===== src/rtl/vga_sync_gen_if.sv =====
// Raster timing bundle from vga_sync_gen to the pixel generator and connector.
interface vga_sync_gen_if;
    logic [9:0] pixel_x;
    logic [9:0] pixel_y;
    logic       video_on;
    logic       hsync;
    logic       vsync;
    logic       p_tick;
    logic       frame_start;

    modport master (
        output pixel_x, pixel_y, video_on, hsync, vsync, p_tick, frame_start
    );

    modport slave (
        input pixel_x, pixel_y, video_on, hsync, vsync, p_tick, frame_start
    );
endinterface


===== src/rtl/vga_sync_gen.sv =====
// VGA raster timing master: pixel-rate tick, x/y counters, registered video_on/hsync/vsync/frame_start.
// Optional VGA_SYNC_ALIGN_EN delays hsync/vsync by one clk to line up with a registered rgb_out.
module vga_sync_gen #(
    parameter int CLK_DIV   = 2,
    parameter int H_DISPLAY = 640,
    parameter int H_FRONT   = 16,
    parameter int H_SYNC    = 96,
    parameter int H_BACK    = 48,
    parameter int V_DISPLAY = 480,
    parameter int V_FRONT   = 10,
    parameter int V_SYNC    = 2,
    parameter int V_BACK    = 33,
    parameter int SYNC_POL  = 0
) (
    input  logic           clk,
    input  logic           rst_n,
    vga_sync_gen_if.master vga
);
    localparam int H_TOTAL = H_DISPLAY + H_FRONT + H_SYNC + H_BACK;
    localparam int V_TOTAL = V_DISPLAY + V_FRONT + V_SYNC + V_BACK;

    localparam logic [9:0] H_LAST     = 10'(H_TOTAL - 1);
    localparam logic [9:0] V_LAST     = 10'(V_TOTAL - 1);
    localparam logic [9:0] H_VIS      = 10'(H_DISPLAY);
    localparam logic [9:0] V_VIS      = 10'(V_DISPLAY);
    localparam logic [9:0] HS_START   = 10'(H_DISPLAY + H_FRONT);
    localparam logic [9:0] HS_END     = 10'(H_DISPLAY + H_FRONT + H_SYNC);
    localparam logic [9:0] VS_START   = 10'(V_DISPLAY + V_FRONT);
    localparam logic [9:0] VS_END     = 10'(V_DISPLAY + V_FRONT + V_SYNC);
    localparam logic [3:0] DIV_LAST   = 4'(CLK_DIV - 1);
    localparam logic       SYNC_ACT   = (SYNC_POL != 0);

    logic [3:0] div;
    logic       p_tick;
    logic [9:0] pixel_x, pixel_y;
    logic [9:0] x_nxt, y_nxt;
    logic       frame_wrap;
    logic       video_on, hsync_raw, vsync_raw, frame_start;

    assign p_tick = (div == DIV_LAST);

    always_ff @(posedge clk or negedge rst_n) begin
        if (!rst_n) begin
            div <= '0;
        end else if (p_tick) begin
            div <= '0;
        end else begin
            div <= div + 4'd1;
        end
    end

    always_comb begin
        x_nxt      = pixel_x;
        y_nxt      = pixel_y;
        frame_wrap = 1'b0;
        if (p_tick) begin
            if (pixel_x == H_LAST) begin
                x_nxt = '0;
                if (pixel_y == V_LAST) begin
                    y_nxt      = '0;
                    frame_wrap = 1'b1;
                end else begin
                    y_nxt = pixel_y + 10'd1;
                end
            end else begin
                x_nxt = pixel_x + 10'd1;
            end
        end
    end

    // Decodes are taken from the next-state counters so they register in lockstep with pixel_x/pixel_y.
    always_ff @(posedge clk or negedge rst_n) begin
        if (!rst_n) begin
            pixel_x     <= '0;
            pixel_y     <= '0;
            video_on    <= 1'b0;
            hsync_raw   <= ~SYNC_ACT;
            vsync_raw   <= ~SYNC_ACT;
            frame_start <= 1'b0;
        end else begin
            pixel_x     <= x_nxt;
            pixel_y     <= y_nxt;
            video_on    <= (x_nxt < H_VIS) && (y_nxt < V_VIS);
            hsync_raw   <= ((x_nxt >= HS_START) && (x_nxt < HS_END)) ? SYNC_ACT : ~SYNC_ACT;
            vsync_raw   <= ((y_nxt >= VS_START) && (y_nxt < VS_END)) ? SYNC_ACT : ~SYNC_ACT;
            frame_start <= frame_wrap;
        end
    end

`ifdef VGA_SYNC_ALIGN_EN
    logic hsync_dly, vsync_dly;

    always_ff @(posedge clk or negedge rst_n) begin
        if (!rst_n) begin
            hsync_dly <= ~SYNC_ACT;
            vsync_dly <= ~SYNC_ACT;
        end else begin
            hsync_dly <= hsync_raw;
            vsync_dly <= vsync_raw;
        end
    end

    assign vga.hsync = hsync_dly;
    assign vga.vsync = vsync_dly;
`else
    assign vga.hsync = hsync_raw;
    assign vga.vsync = vsync_raw;
`endif

    assign vga.pixel_x     = pixel_x;
    assign vga.pixel_y     = pixel_y;
    assign vga.video_on    = video_on;
    assign vga.p_tick      = p_tick;
    assign vga.frame_start = frame_start;
endmodule


===== src/flat_wrapper.sv =====
// flat-port wrapper written by rule: the top's interface ports become plain ports
module vga_sync_gen_flat 
#(
    parameter int CLK_DIV   = 2,
    parameter int H_DISPLAY = 640,
    parameter int H_FRONT   = 16,
    parameter int H_SYNC    = 96,
    parameter int H_BACK    = 48,
    parameter int V_DISPLAY = 480,
    parameter int V_FRONT   = 10,
    parameter int V_SYNC    = 2,
    parameter int V_BACK    = 33,
    parameter int SYNC_POL  = 0
)
  (clk, rst_n, vga_pixel_x, vga_pixel_y, vga_video_on, vga_hsync, vga_vsync, vga_p_tick, vga_frame_start);
  vga_sync_gen_if vga_i ();
  input  logic clk;
  input  logic rst_n;
  output wire logic [$bits(vga_i.pixel_x)-1:0] vga_pixel_x;
  output wire logic [$bits(vga_i.pixel_y)-1:0] vga_pixel_y;
  output wire logic [$bits(vga_i.video_on)-1:0] vga_video_on;
  output wire logic [$bits(vga_i.hsync)-1:0] vga_hsync;
  output wire logic [$bits(vga_i.vsync)-1:0] vga_vsync;
  output wire logic [$bits(vga_i.p_tick)-1:0] vga_p_tick;
  output wire logic [$bits(vga_i.frame_start)-1:0] vga_frame_start;
  assign vga_pixel_x = vga_i.pixel_x;
  assign vga_pixel_y = vga_i.pixel_y;
  assign vga_video_on = vga_i.video_on;
  assign vga_hsync = vga_i.hsync;
  assign vga_vsync = vga_i.vsync;
  assign vga_p_tick = vga_i.p_tick;
  assign vga_frame_start = vga_i.frame_start;
  vga_sync_gen #(.CLK_DIV(CLK_DIV), .H_DISPLAY(H_DISPLAY), .H_FRONT(H_FRONT), .H_SYNC(H_SYNC), .H_BACK(H_BACK), .V_DISPLAY(V_DISPLAY), .V_FRONT(V_FRONT), .V_SYNC(V_SYNC), .V_BACK(V_BACK), .SYNC_POL(SYNC_POL)) u_core (.clk(clk), .rst_n(rst_n), .vga(vga_i));
endmodule

===== config.mk =====
export PLATFORM = asap7
export DESIGN_NAME = vga_sync_gen_flat
export DESIGN_NICKNAME = d
export VERILOG_FILES = /design/src/rtl/vga_sync_gen_if.sv /design/src/rtl/vga_sync_gen.sv /design/src/flat_wrapper.sv
export SDC_FILE = /design/constraint.sdc
export NUM_CORES = 1
export LEC_CHECK = 0
export BUFFER_PORTS_ARGS = -buffer_cell BUFx2_ASAP7_75t_R
export CAP_MARGIN = 5
export CORE_MARGIN = 2
export CORE_UTILIZATION = 45
export CORNER = TC
export DETAILED_ROUTE_END_ITERATION = 12
export GPL_TIMING_DRIVEN = 0
export HOLD_SLACK_MARGIN = 12.0
export PLACE_DENSITY = 0.75
export SETUP_SLACK_MARGIN = 20.0
export SLEW_MARGIN = 0
export SYNTH_ARGS = -nofsm -noshare
export SYNTH_HDL_FRONTEND = slang
export SYNTH_SLANG_ARGS = --single-unit

===== constraint.sdc =====
# times in ps, capacitances in fF
create_clock -name clk -period 310 [get_ports clk]
set_input_delay 15.5 -clock clk [delete_from_list [all_inputs] [get_ports clk]]
set_output_delay 15.5 -clock clk [all_outputs]
set_load 3 [all_outputs]

==> flow_summary.toml, run 1 <==
[route]
drc_errors = 0
routed-wl-m4_um = 44
top_layer = "M5"
wl_m3_um = 206
drt-total-wl_um = 409
post_drt_wl_per_cell_um = 1.52
final_antenna_net_count = 0
viasPerCell = 5.68
drt_iter0_markers = 78
first_pass_iters = 4
wl_m2_um = 154
dr_total_vias = 1527

[power_and_ir_drop]
powerDensity_nw_per_um2 = 4300
ir_drop_v = 0.00161
p_total_uw = 121
p_leak_uw = 0.0253

[synth]
yosysUniqueCellTypes = 26
netlist_instances = 145
syn_area_um2 = 21.5
avgSynthCellArea_um2 = 0.149
synth_warnings = 1
ys_ff_latch = 28
yosysSeqAreaShare_pct = 49.3

[sta]
period_needed_ps = 317
whs_ps = 22.3
maxSlewHeadroom_pct = 61.7
period_share_pct = 102
setup_viol = 2
maxSlewViolCount = 0
hold_viol = 0
finClkSkew_ps = 6.46
rsz0062_at_grt = "true"
timing.fmax_mhz = 3160
timing.final.ws_setup_ps = -6.54
worstMarginPinSlew_ps = 122
tns_ps = -10.1

[status]
status = "complete, but fails checks"
violations = "negative setup slack"

[floorplan]
ios = 27
coreArea_um2 = 46.3
initial_core_util_pct = 46.5
die_area_um2 = 119
die_w_um = 10.9
row_count = 25
die_y_um = 10.9

[critical_path]
required_ps = 343
critPathLaunchType = "flop"
cp-end-kind = "flop"
cp_data_arrival_time_ps = 350
path_max_fanout = 3
crit_type = "flop to flop"

[clocking]
root_buffer = "BUFx2"
ctsHtreeMaxLevel = 1
cts_buffers = 3
clk_path_buf_depth = 2
clk_latency_ps = 52
clk_pin_slew_ps = 47
cts.sink_count = 28
cts_tree = "done"

[finish]
area_growth_pct = 30.8
antennaDiodeCount = 0
drive_gt1_share_pct = 37.0
final_nets = 222
utilization_pct = 60.9

[run]
maxCapViolCount = 0

[place]
routabilityCongestion = 0.528
dp_hpwl_um = 300
port_buffers = 26
dp_slack_ps = -16.3

[hold_path]
hp-class = "input pin to asynchronous set/reset pin"

[global_routing]
grt_pass1_wl_um = 662
first_global_vias = 1435
overflow = 0
grt_max_degree = 29
grtUsageTotal_pct = 4.11
## sequential cells by signal (all words and copies together) (netlist names)
| name | cells |
|---|---|
| u_core.vga.video_on | 1 |
| u_core.vga.frame_start | 1 |
| u_core.div | 4 |
| u_core.vga.pixel_y | 10 |
| u_core.vga.vsync | 1 |
| u_core.vga.hsync | 1 |
| u_core.vga.pixel_x | 10 |
## cell families after synthesis
group           Yosys count  synth area share, %
other cells               1                0.203
simple gates             57                 25.4
compound gates           12                 6.57
xor+xnor                 15                 11.2
flops                    28                 49.3
buf+inv                  32                 7.31
## synth_stat cells, drive strengths merged
cell | n | area (µm²)
TIEHI | 1 | 0.0437
AOI221 | 1 | 0.204
OR5 | 5 | 0.583
DFFASRHQN | 28 | 10.6
NOR3 | 1 | 0.160
AND3 | 4 | 0.350
AO32 | 1 | 0.117
OAI21 | 4 | 0.467
OA21 | 3 | 0.306
INV | 28 | 1.24
OR3 | 12 | 1.05
AND4 | 4 | 0.408
AND2 | 5 | 0.437
AO21 | 2 | 0.175
OAI22 | 1 | 0.146
NAND2 | 7 | 0.671
NOR2 | 6 | 0.525
OR4 | 9 | 0.933
BUF | 4 | 0.335
OR2 | 4 | 0.350
XNOR2 | 15 | 2.42
## layer usage
metal,GRT usage (%),up-vias
M3,8.55,79
M5,0.615,0
M7,0,-
M2,9.00,842
M4,1.66,12
M6,0,0
M1,-,594
## stage by stage
| step | instances | area (µm²) |
|---|---|---|
| detailed placement | 248 | 26.1 |
| floorplan | 172 | 22.7 |
| global route | 269 | 28.2 |
| CTS | 265 | 27.7 |
| global placement | 248 | 26.1 |
| finish | 269 | 28.2 |
## report_power, final
group          total [µW]  switching [µW]  internal (µW)
Clock                51.7            30.8           20.9
Combinational        5.26            4.58          0.659
Sequential           64.2               0           64.1
Total                 121            35.3           85.7
## layout make-up
cell class | count | area (µm²)
Fill cell | 259 | 18.1
Tie cell | 28 | 1.22
Sequential cell | 28 | 10.6
Inverter | 28 | 1.24
Clock buffer | 4 | 0.394
Tap cell | 50 | 1.46
Multi-Input combinational cell | 84 | 9.51
Timing Repair Buffer | 43 | 3.40
Buffer | 4 | 0.335
## layout by cell type, fill, tap and decap left out, types with 5 or more instances in the layout
cell,Yosys,final
BUFx2,1,33
DFFASRHQNx1,28,28
TIEHIx1,1,28
INVx1,27,27
BUFx3,3,16
XNOR2x2,14,14
OR3x1,12,12
OR4x1,8,8
NAND2x1,6,6
OR5x1,5,5
NOR2x1,6,5
## timing repair
action	4_1_cts	5_1_grt
hold buffers	3	0
endpoints found under the hold margin	28	0
gates cloned	0	0
endpoints found under the setup margin	9	9
gates resized for setup	2	2
pin swaps	10	11
setup buffers	10	4
## final timing paths
path	start	end	slack, ps	depth (start not counted)
max in group asynchronous	rst_n	u_core.vga.hsync	227	4
hold reg to reg	u_core.div[0]	u_core.div[0]	54	0
setup / recovery	u_core.vga.pixel_x[1]	u_core.vga.video_on	-7	6
setup reg to reg	u_core.vga.pixel_x[1]	u_core.vga.video_on	-7	6
hold / removal	rst_n	u_core.vga.pixel_y[8]	22	4
min in group clk	u_core.div[0]	u_core.div[0]	54	0
## critical path: stages (launching register included)
cell and delay [ps]:
DFFASRHQNx1 75, OR2x2 31, OR4x2 42, OR5x1 58, OR3x1 40, AO32x1 36, AOI221x1 15
Note: power is estimated with default switching activity, not from simulation.
==> inputs of run 2 (changes only) <==
--- a/config.mk
+++ b/config.mk
@@ -15,6 +15,7 @@
 export HOLD_SLACK_MARGIN = 12.0
 export PLACE_DENSITY = 0.75
 export SETUP_SLACK_MARGIN = 20.0
+export SKIP_LAST_GASP = 1
 export SLEW_MARGIN = 0
 export SYNTH_ARGS = -nofsm -noshare
 export SYNTH_HDL_FRONTEND = slang
==> run 2 against run 1 <==
  * The flow still finishes with violations (negative setup slack)
  * Via count up 0.59%
  * Final area unchanged
  * Critical path depth unchanged
  * Largest power group unchanged
  * Highest routed layer unchanged
==> flow_summary.toml, run 2 (same netlist as run 1, synthesis figures left out) <==
[finish]
final_cell_mix = "BUFx2, DFFASRHQNx1, TIEHIx1"
final_common_cell = "BUFx2"
top_regs = "u_core.vga.pixel_x x10, u_core.vga.pixel_y x10, u_core.div x4"
area_growth_pct = 30.8
multiInputGateArea_um2 = 9.51
final_nets = 222
fillers = 259
final_cells = 269
drive_gt1_share_pct = 37.0
seqCellArea_um2 = 10.6
antennaDiodeCount = 0

[sta]
whs_ps = 22.1
timing.final.ws_setup_ps = -6.49
rsz0062_at_grt = "true"
tns_ps = -10.4
timing.fmax_mhz = 3160
finClkSkew_ps = 6.38
period_needed_ps = 316
maxSlewViolCount = 0
setup_viol = 3
worstMarginPinSlew_ps = 122
period_share_pct = 102
maxSlewHeadroom_pct = 61.7
hold_viol = 0

[critical_path]
required_ps = 343
path_max_fanout = 3
cp-end-kind = "flop"
crit_type = "flop to flop"
critPathLaunchType = "flop"
path_cells = "OR2x2, OR4x2, OR5x1, OR3x1, AO32x1, AOI221x1"
cpLargestDelayFamily = "simple AND/OR/NAND/NOR gates"
slowest_stage = "DFFASRHQNx1"
cp_data_arrival_time_ps = 350
critical_path_buf_inv_count = 0
max_stage_delay_ps = 75

[route]
first_pass_iters = 4
drt_iter0_markers = 78
post_drt_wl_per_cell_um = 1.53
dr_total_vias = 1536
drc_errors = 0
viasPerCell = 5.71
drt-total-wl_um = 411
final_antenna_net_count = 0

[global_routing]
grt_use_m4_pct = 1.66
first_global_vias = 1435
grt_pass1_wl_um = 662
overflow = 0
groute.layer.m2.usage_pct = 9.00
use_m3_pct = 8.55
grt_max_degree = 29
grt.busiest_layer = "M2"
grtUsageTotal_pct = 4.11

[hold_path]
hp-class = "input pin to asynchronous set/reset pin"

[clocking]
cts.sink_count = 28
clk_path_buf_depth = 2
ctsHtreeMaxLevel = 1
clk_pin_slew_ps = 47
root_buffer = "BUFx2"
cts_tree = "done"
clk_latency_ps = 52
cts_buffers = 3

[floorplan]
coreArea_um2 = 46.3
initial_core_util_pct = 46.5
ios = 27
die_y_um = 10.9
row_count = 25
die_w_um = 10.9
die_area_um2 = 119

[status]
violations = "negative setup slack"
status = "complete, but fails checks"

[place]
dp_hpwl_um = 300
dp_cells = 248
dp_slack_ps = -16.3
port_buffers = 26
routabilityCongestion = 0.528

[run]
maxCapViolCount = 0

[power_and_ir_drop]
p_total_uw = 121
powerDensity_nw_per_um2 = 4300
ir_drop_v = 0.00161
p_leak_uw = 0.0253
==> run 2: stage by stage <==
step | instance area, µm² | util [%]
2_1_floorplan | 22.7 | -
3_3_place_gp | 26.1 | 56.3
3_5_place_dp | 26.1 | 56.3
4_1_cts | 27.7 | 59.8
5_1_grt | 28.2 | 60.9
6_report | 28.2 | 60.9
==> run 2: power by group <==
group | switching, µW | internal (µW) | total, µW
Combinational | 4.58 | 0.659 | 5.26
Clock | 30.8 | 20.9 | 51.7
Sequential | 0 | 64.1 | 64.1
Total | 35.4 | 85.7 | 121
==> run 2: area by class of cell <==
cell class              instances  area share, %
inverters                      28           4.40
well taps                      50           5.18
plain buffers                   4           1.19
tie cells                      28           4.35
multi-input cells              84           33.7
flip-flops and latches         28           37.7
clock buffers                   4           1.40
repair buffers                 43           12.1
==> run 2: layer usage <==
metal  vias up  routed length, µm  part of all wire [%]
M6           0                  0                     0
M3          74                207                    50
M4          12                 43                    10
M5           0                  3                  0.73
M7           -                  0                     0
M1         595                  -                     -
M2         855                157                    38
==> run 2: worst reg2reg max path, stage delays in order (launching register included) <==
cell,delay (ps)
DFFASRHQNx1,75
OR2x2,31
OR4x2,42
OR5x1,58
OR3x1,40
AO32x1,36
AOI221x1,16
==> run 2: what timing repair did <==
action,4_1_cts,5_1_grt
endpoints found under the hold margin,28,0
hold buffers,3,0
pin swaps,10,10
resized for setup,2,2
endpoints found under the setup margin,9,9
setup buffers,10,4
==> run 2: path summary, 6_finish.rpt <==
path	start	endpoint	slack, ps	cells past startpoint
worst max-delay path	u_core.vga.pixel_x[1]	u_core.vga.video_on	-6	6
worst min-delay path	rst_n	u_core.vga.pixel_y[8]	22	4
worst max register to register	u_core.vga.pixel_x[1]	u_core.vga.video_on	-6	6
worst min register to register	u_core.div[0]	u_core.div[0]	54	0
max in group asynchronous	rst_n	u_core.vga.hsync	227	4
min in group clk	u_core.div[0]	u_core.div[0]	54	0
==> inputs of run 3 (changes only) <==
--- a/config.mk
+++ b/config.mk
@@ -7,6 +7,7 @@
 export LEC_CHECK = 0
 export BUFFER_PORTS_ARGS = -buffer_cell BUFx2_ASAP7_75t_R
 export CAP_MARGIN = 5
+export CORE_ASPECT_RATIO = 0.8
 export CORE_MARGIN = 2
 export CORE_UTILIZATION = 45
 export CORNER = TC
@@ -14,7 +15,7 @@
 export GPL_TIMING_DRIVEN = 0
 export HOLD_SLACK_MARGIN = 12.0
 export PLACE_DENSITY = 0.75
-export SETUP_SLACK_MARGIN = 20.0
+export SETUP_SLACK_MARGIN = 2.0
 export SKIP_LAST_GASP = 1
 export SLEW_MARGIN = 0
 export SYNTH_ARGS = -nofsm -noshare
==> run 3 against run 2 <==
  * The run still ends with negative setup slack unresolved
  * Sequential cell count stayed put
  * Sequential share of layout area is 0.92 points higher
  * First-iteration DRC count is 59% lower
  * Clock power is 1% higher
  * Combinational power hardly changed
  * Setup slack worse by 2.8 ps
  * Critical path depth is 1 higher
  * Die area is 0.30% higher
  * Highest routed layer unchanged
==> flow_summary.toml, run 3 (same netlist as run 1, synthesis figures left out) <==
[status]
status = "complete, but fails checks"
violations = "negative setup slack"

[power_and_ir_drop]
power.internal_uw = 85.7
ir_drop_v = 0.00206
powerDensity_nw_per_um2 = 4430
power.switching_uw = 36.0
p_clk_share_pct = 43.0
comb_power_share_pct = 4.3
sw_frac_of_total_pct = 29.6
p_total_uw = 122
pwr-share-seq_pct = 52.7
p_leak_uw = 0.0240

[route]
viasPerCell = 5.87
drt-total-wl_um = 406
wl_m2_um = 171
first_pass_iters = 4
routed-wl-m4_um = 32
top_layer = "M5"
drt_iter0_markers = 32
dr_total_vias = 1515
final_antenna_net_count = 0
wl_m3_um = 183
post_drt_wl_per_cell_um = 1.57
drc_errors = 0

[clocking]
cts_buffers = 3
ctsHtreeMaxLevel = 1
root_buffer = "BUFx2"
cts_tree = "done"
clk_latency_ps = 52
clk_path_buf_depth = 2
cts.sink_count = 28
clk_pin_slew_ps = 45

[sta]
period_share_pct = 103
finClkSkew_ps = 6.14
period_needed_ps = 319
hold_viol = 0
worstMarginPinSlew_ps = 123
maxSlewViolCount = 0
rsz0062_at_grt = "true"
timing.final.ws_setup_ps = -9.31
tns_ps = -21.6
maxSlewHeadroom_pct = 61.6
setup_viol = 3
timing.fmax_mhz = 3130

[finish]
final_nets = 217
fin_area_um2 = 27.5
drive_gt1_share_pct = 35.5
top_regs = "u_core.vga.pixel_x x10, u_core.vga.pixel_y x10, u_core.div x4"
antennaDiodeCount = 0
final_common_cell = "BUFx2"
final_cell_mix = "BUFx2, DFFASRHQNx1, TIEHIx1"
area_growth_pct = 27.7

[floorplan]
initial_core_util_pct = 47.3
die_area_um2 = 120
die_w_um = 11.7
die_y_um = 10.2
row_count = 22
coreArea_um2 = 45.5
ios = 27

[place]
dp_hpwl_um = 306
placed_cell_area_um2 = 25.9
routabilityCongestion = 0.533
port_buffers = 26

[critical_path]
reg2reg_slack_ps = -9
r2r_end = "u_core.vga.vsync"
cp-end-kind = "flop"
reg2reg_depth = 7
path_max_fanout = 7
crit_type = "flop to flop"
cp_data_arrival_time_ps = 371
critPathLaunchType = "flop"
crit_path_start = "u_core.vga.pixel_x[0]"
required_ps = 361
critPathCapture = "u_core.vga.vsync"
reg2reg_from = "u_core.vga.pixel_x[0]"

[run]
maxCapViolCount = 0

[global_routing]
first_global_vias = 1366
grt_pass1_wl_um = 659
grt_max_degree = 29
grtUsageTotal_pct = 4.25
overflow = 0

[hold_path]
hp-class = "input pin to asynchronous set/reset pin"
==> run 3: cell types whose count changed in the layout (fill, tap and decap cells not counted), sizes merged <==
| cell | delta |
|---|---|
| BUF | -5 |
==> run 3: timing repair <==
action,CTS,global route
hold buffers,3,0
pin swaps,4,16
setup buffers,8,2
resized for setup,0,3
endpoints found under the hold margin,28,0
endpoints found under the setup margin,6,6
==> run 3: critical path, stage by stage (launching register included) <==
cell and delay, ps:
DFFASRHQNx1 79, OR2x2 33, OR5x1 46, BUFx3 26, OR3x1 37, OA21x2 30
OR4x1 34, OR4x1 34
==> run 3: per-layer routing <==
| metal | global-route usage [%] | vias to the layer above |
|---|---|---|
| M7 | 0 | - |
| M6 | 0 | 0 |
| M5 | 1.53 | 0 |
| M4 | 1.01 | 22 |
| M3 | 7.71 | 82 |
| M2 | 10.4 | 827 |
| M1 | - | 584 |
==> run 3: how the worst min path moves through the flow <==
stage / to / slack, ps / cells past startpoint / from
floorplan: u_core.vga.hsync / -11 / 0 / rst_n
global placement: u_core.div[1] / 40 / 1 / rst_n
detailed placement: u_core.div[1] / 40 / 1 / rst_n
CTS: u_core.div[1] / 23 / 4 / rst_n
global route: u_core.div[1] / 24 / 4 / rst_n
finish: u_core.div[1] / 22 / 4 / rst_n
==> run 3: cell type report <==
type | count | area, µm²
Sequential cell | 28 | 10.6
Tie cell | 28 | 1.22
Tap cell | 44 | 1.28
Clock buffer | 4 | 0.394
Buffer | 3 | 0.248
Timing Repair Buffer | 39 | 2.99
Inverter | 28 | 1.24
Fill cell | 260 | 18.1
Multi-Input combinational cell | 84 | 9.51
==> run 3: stage by stage <==
stage          hold WS (ps)  utilization, %  worst slack [ps]  std cells
4_1_cts                22.8            59.5             -13.9        256
6_report               22.2            60.4             -9.31        258
3_5_place_dp           40.4            56.9             -20.9        242
3_3_place_gp           40.1            56.9             -17.2        242
5_1_grt                23.9            60.4             -16.0        258
2_1_floorplan         -11.2               -             -2.84        172
==> run 3: power by group through the flow <==
stage               clock (µW)  combinational (µW)  sequential (µW)
floorplan                    0                2.35             66.8
global placement             0                4.56             66.8
detailed placement           0                4.59             66.8
CTS                       52.9                5.21             64.2
global route              55.8                5.83             64.1
finish                    52.3                5.26             64.2
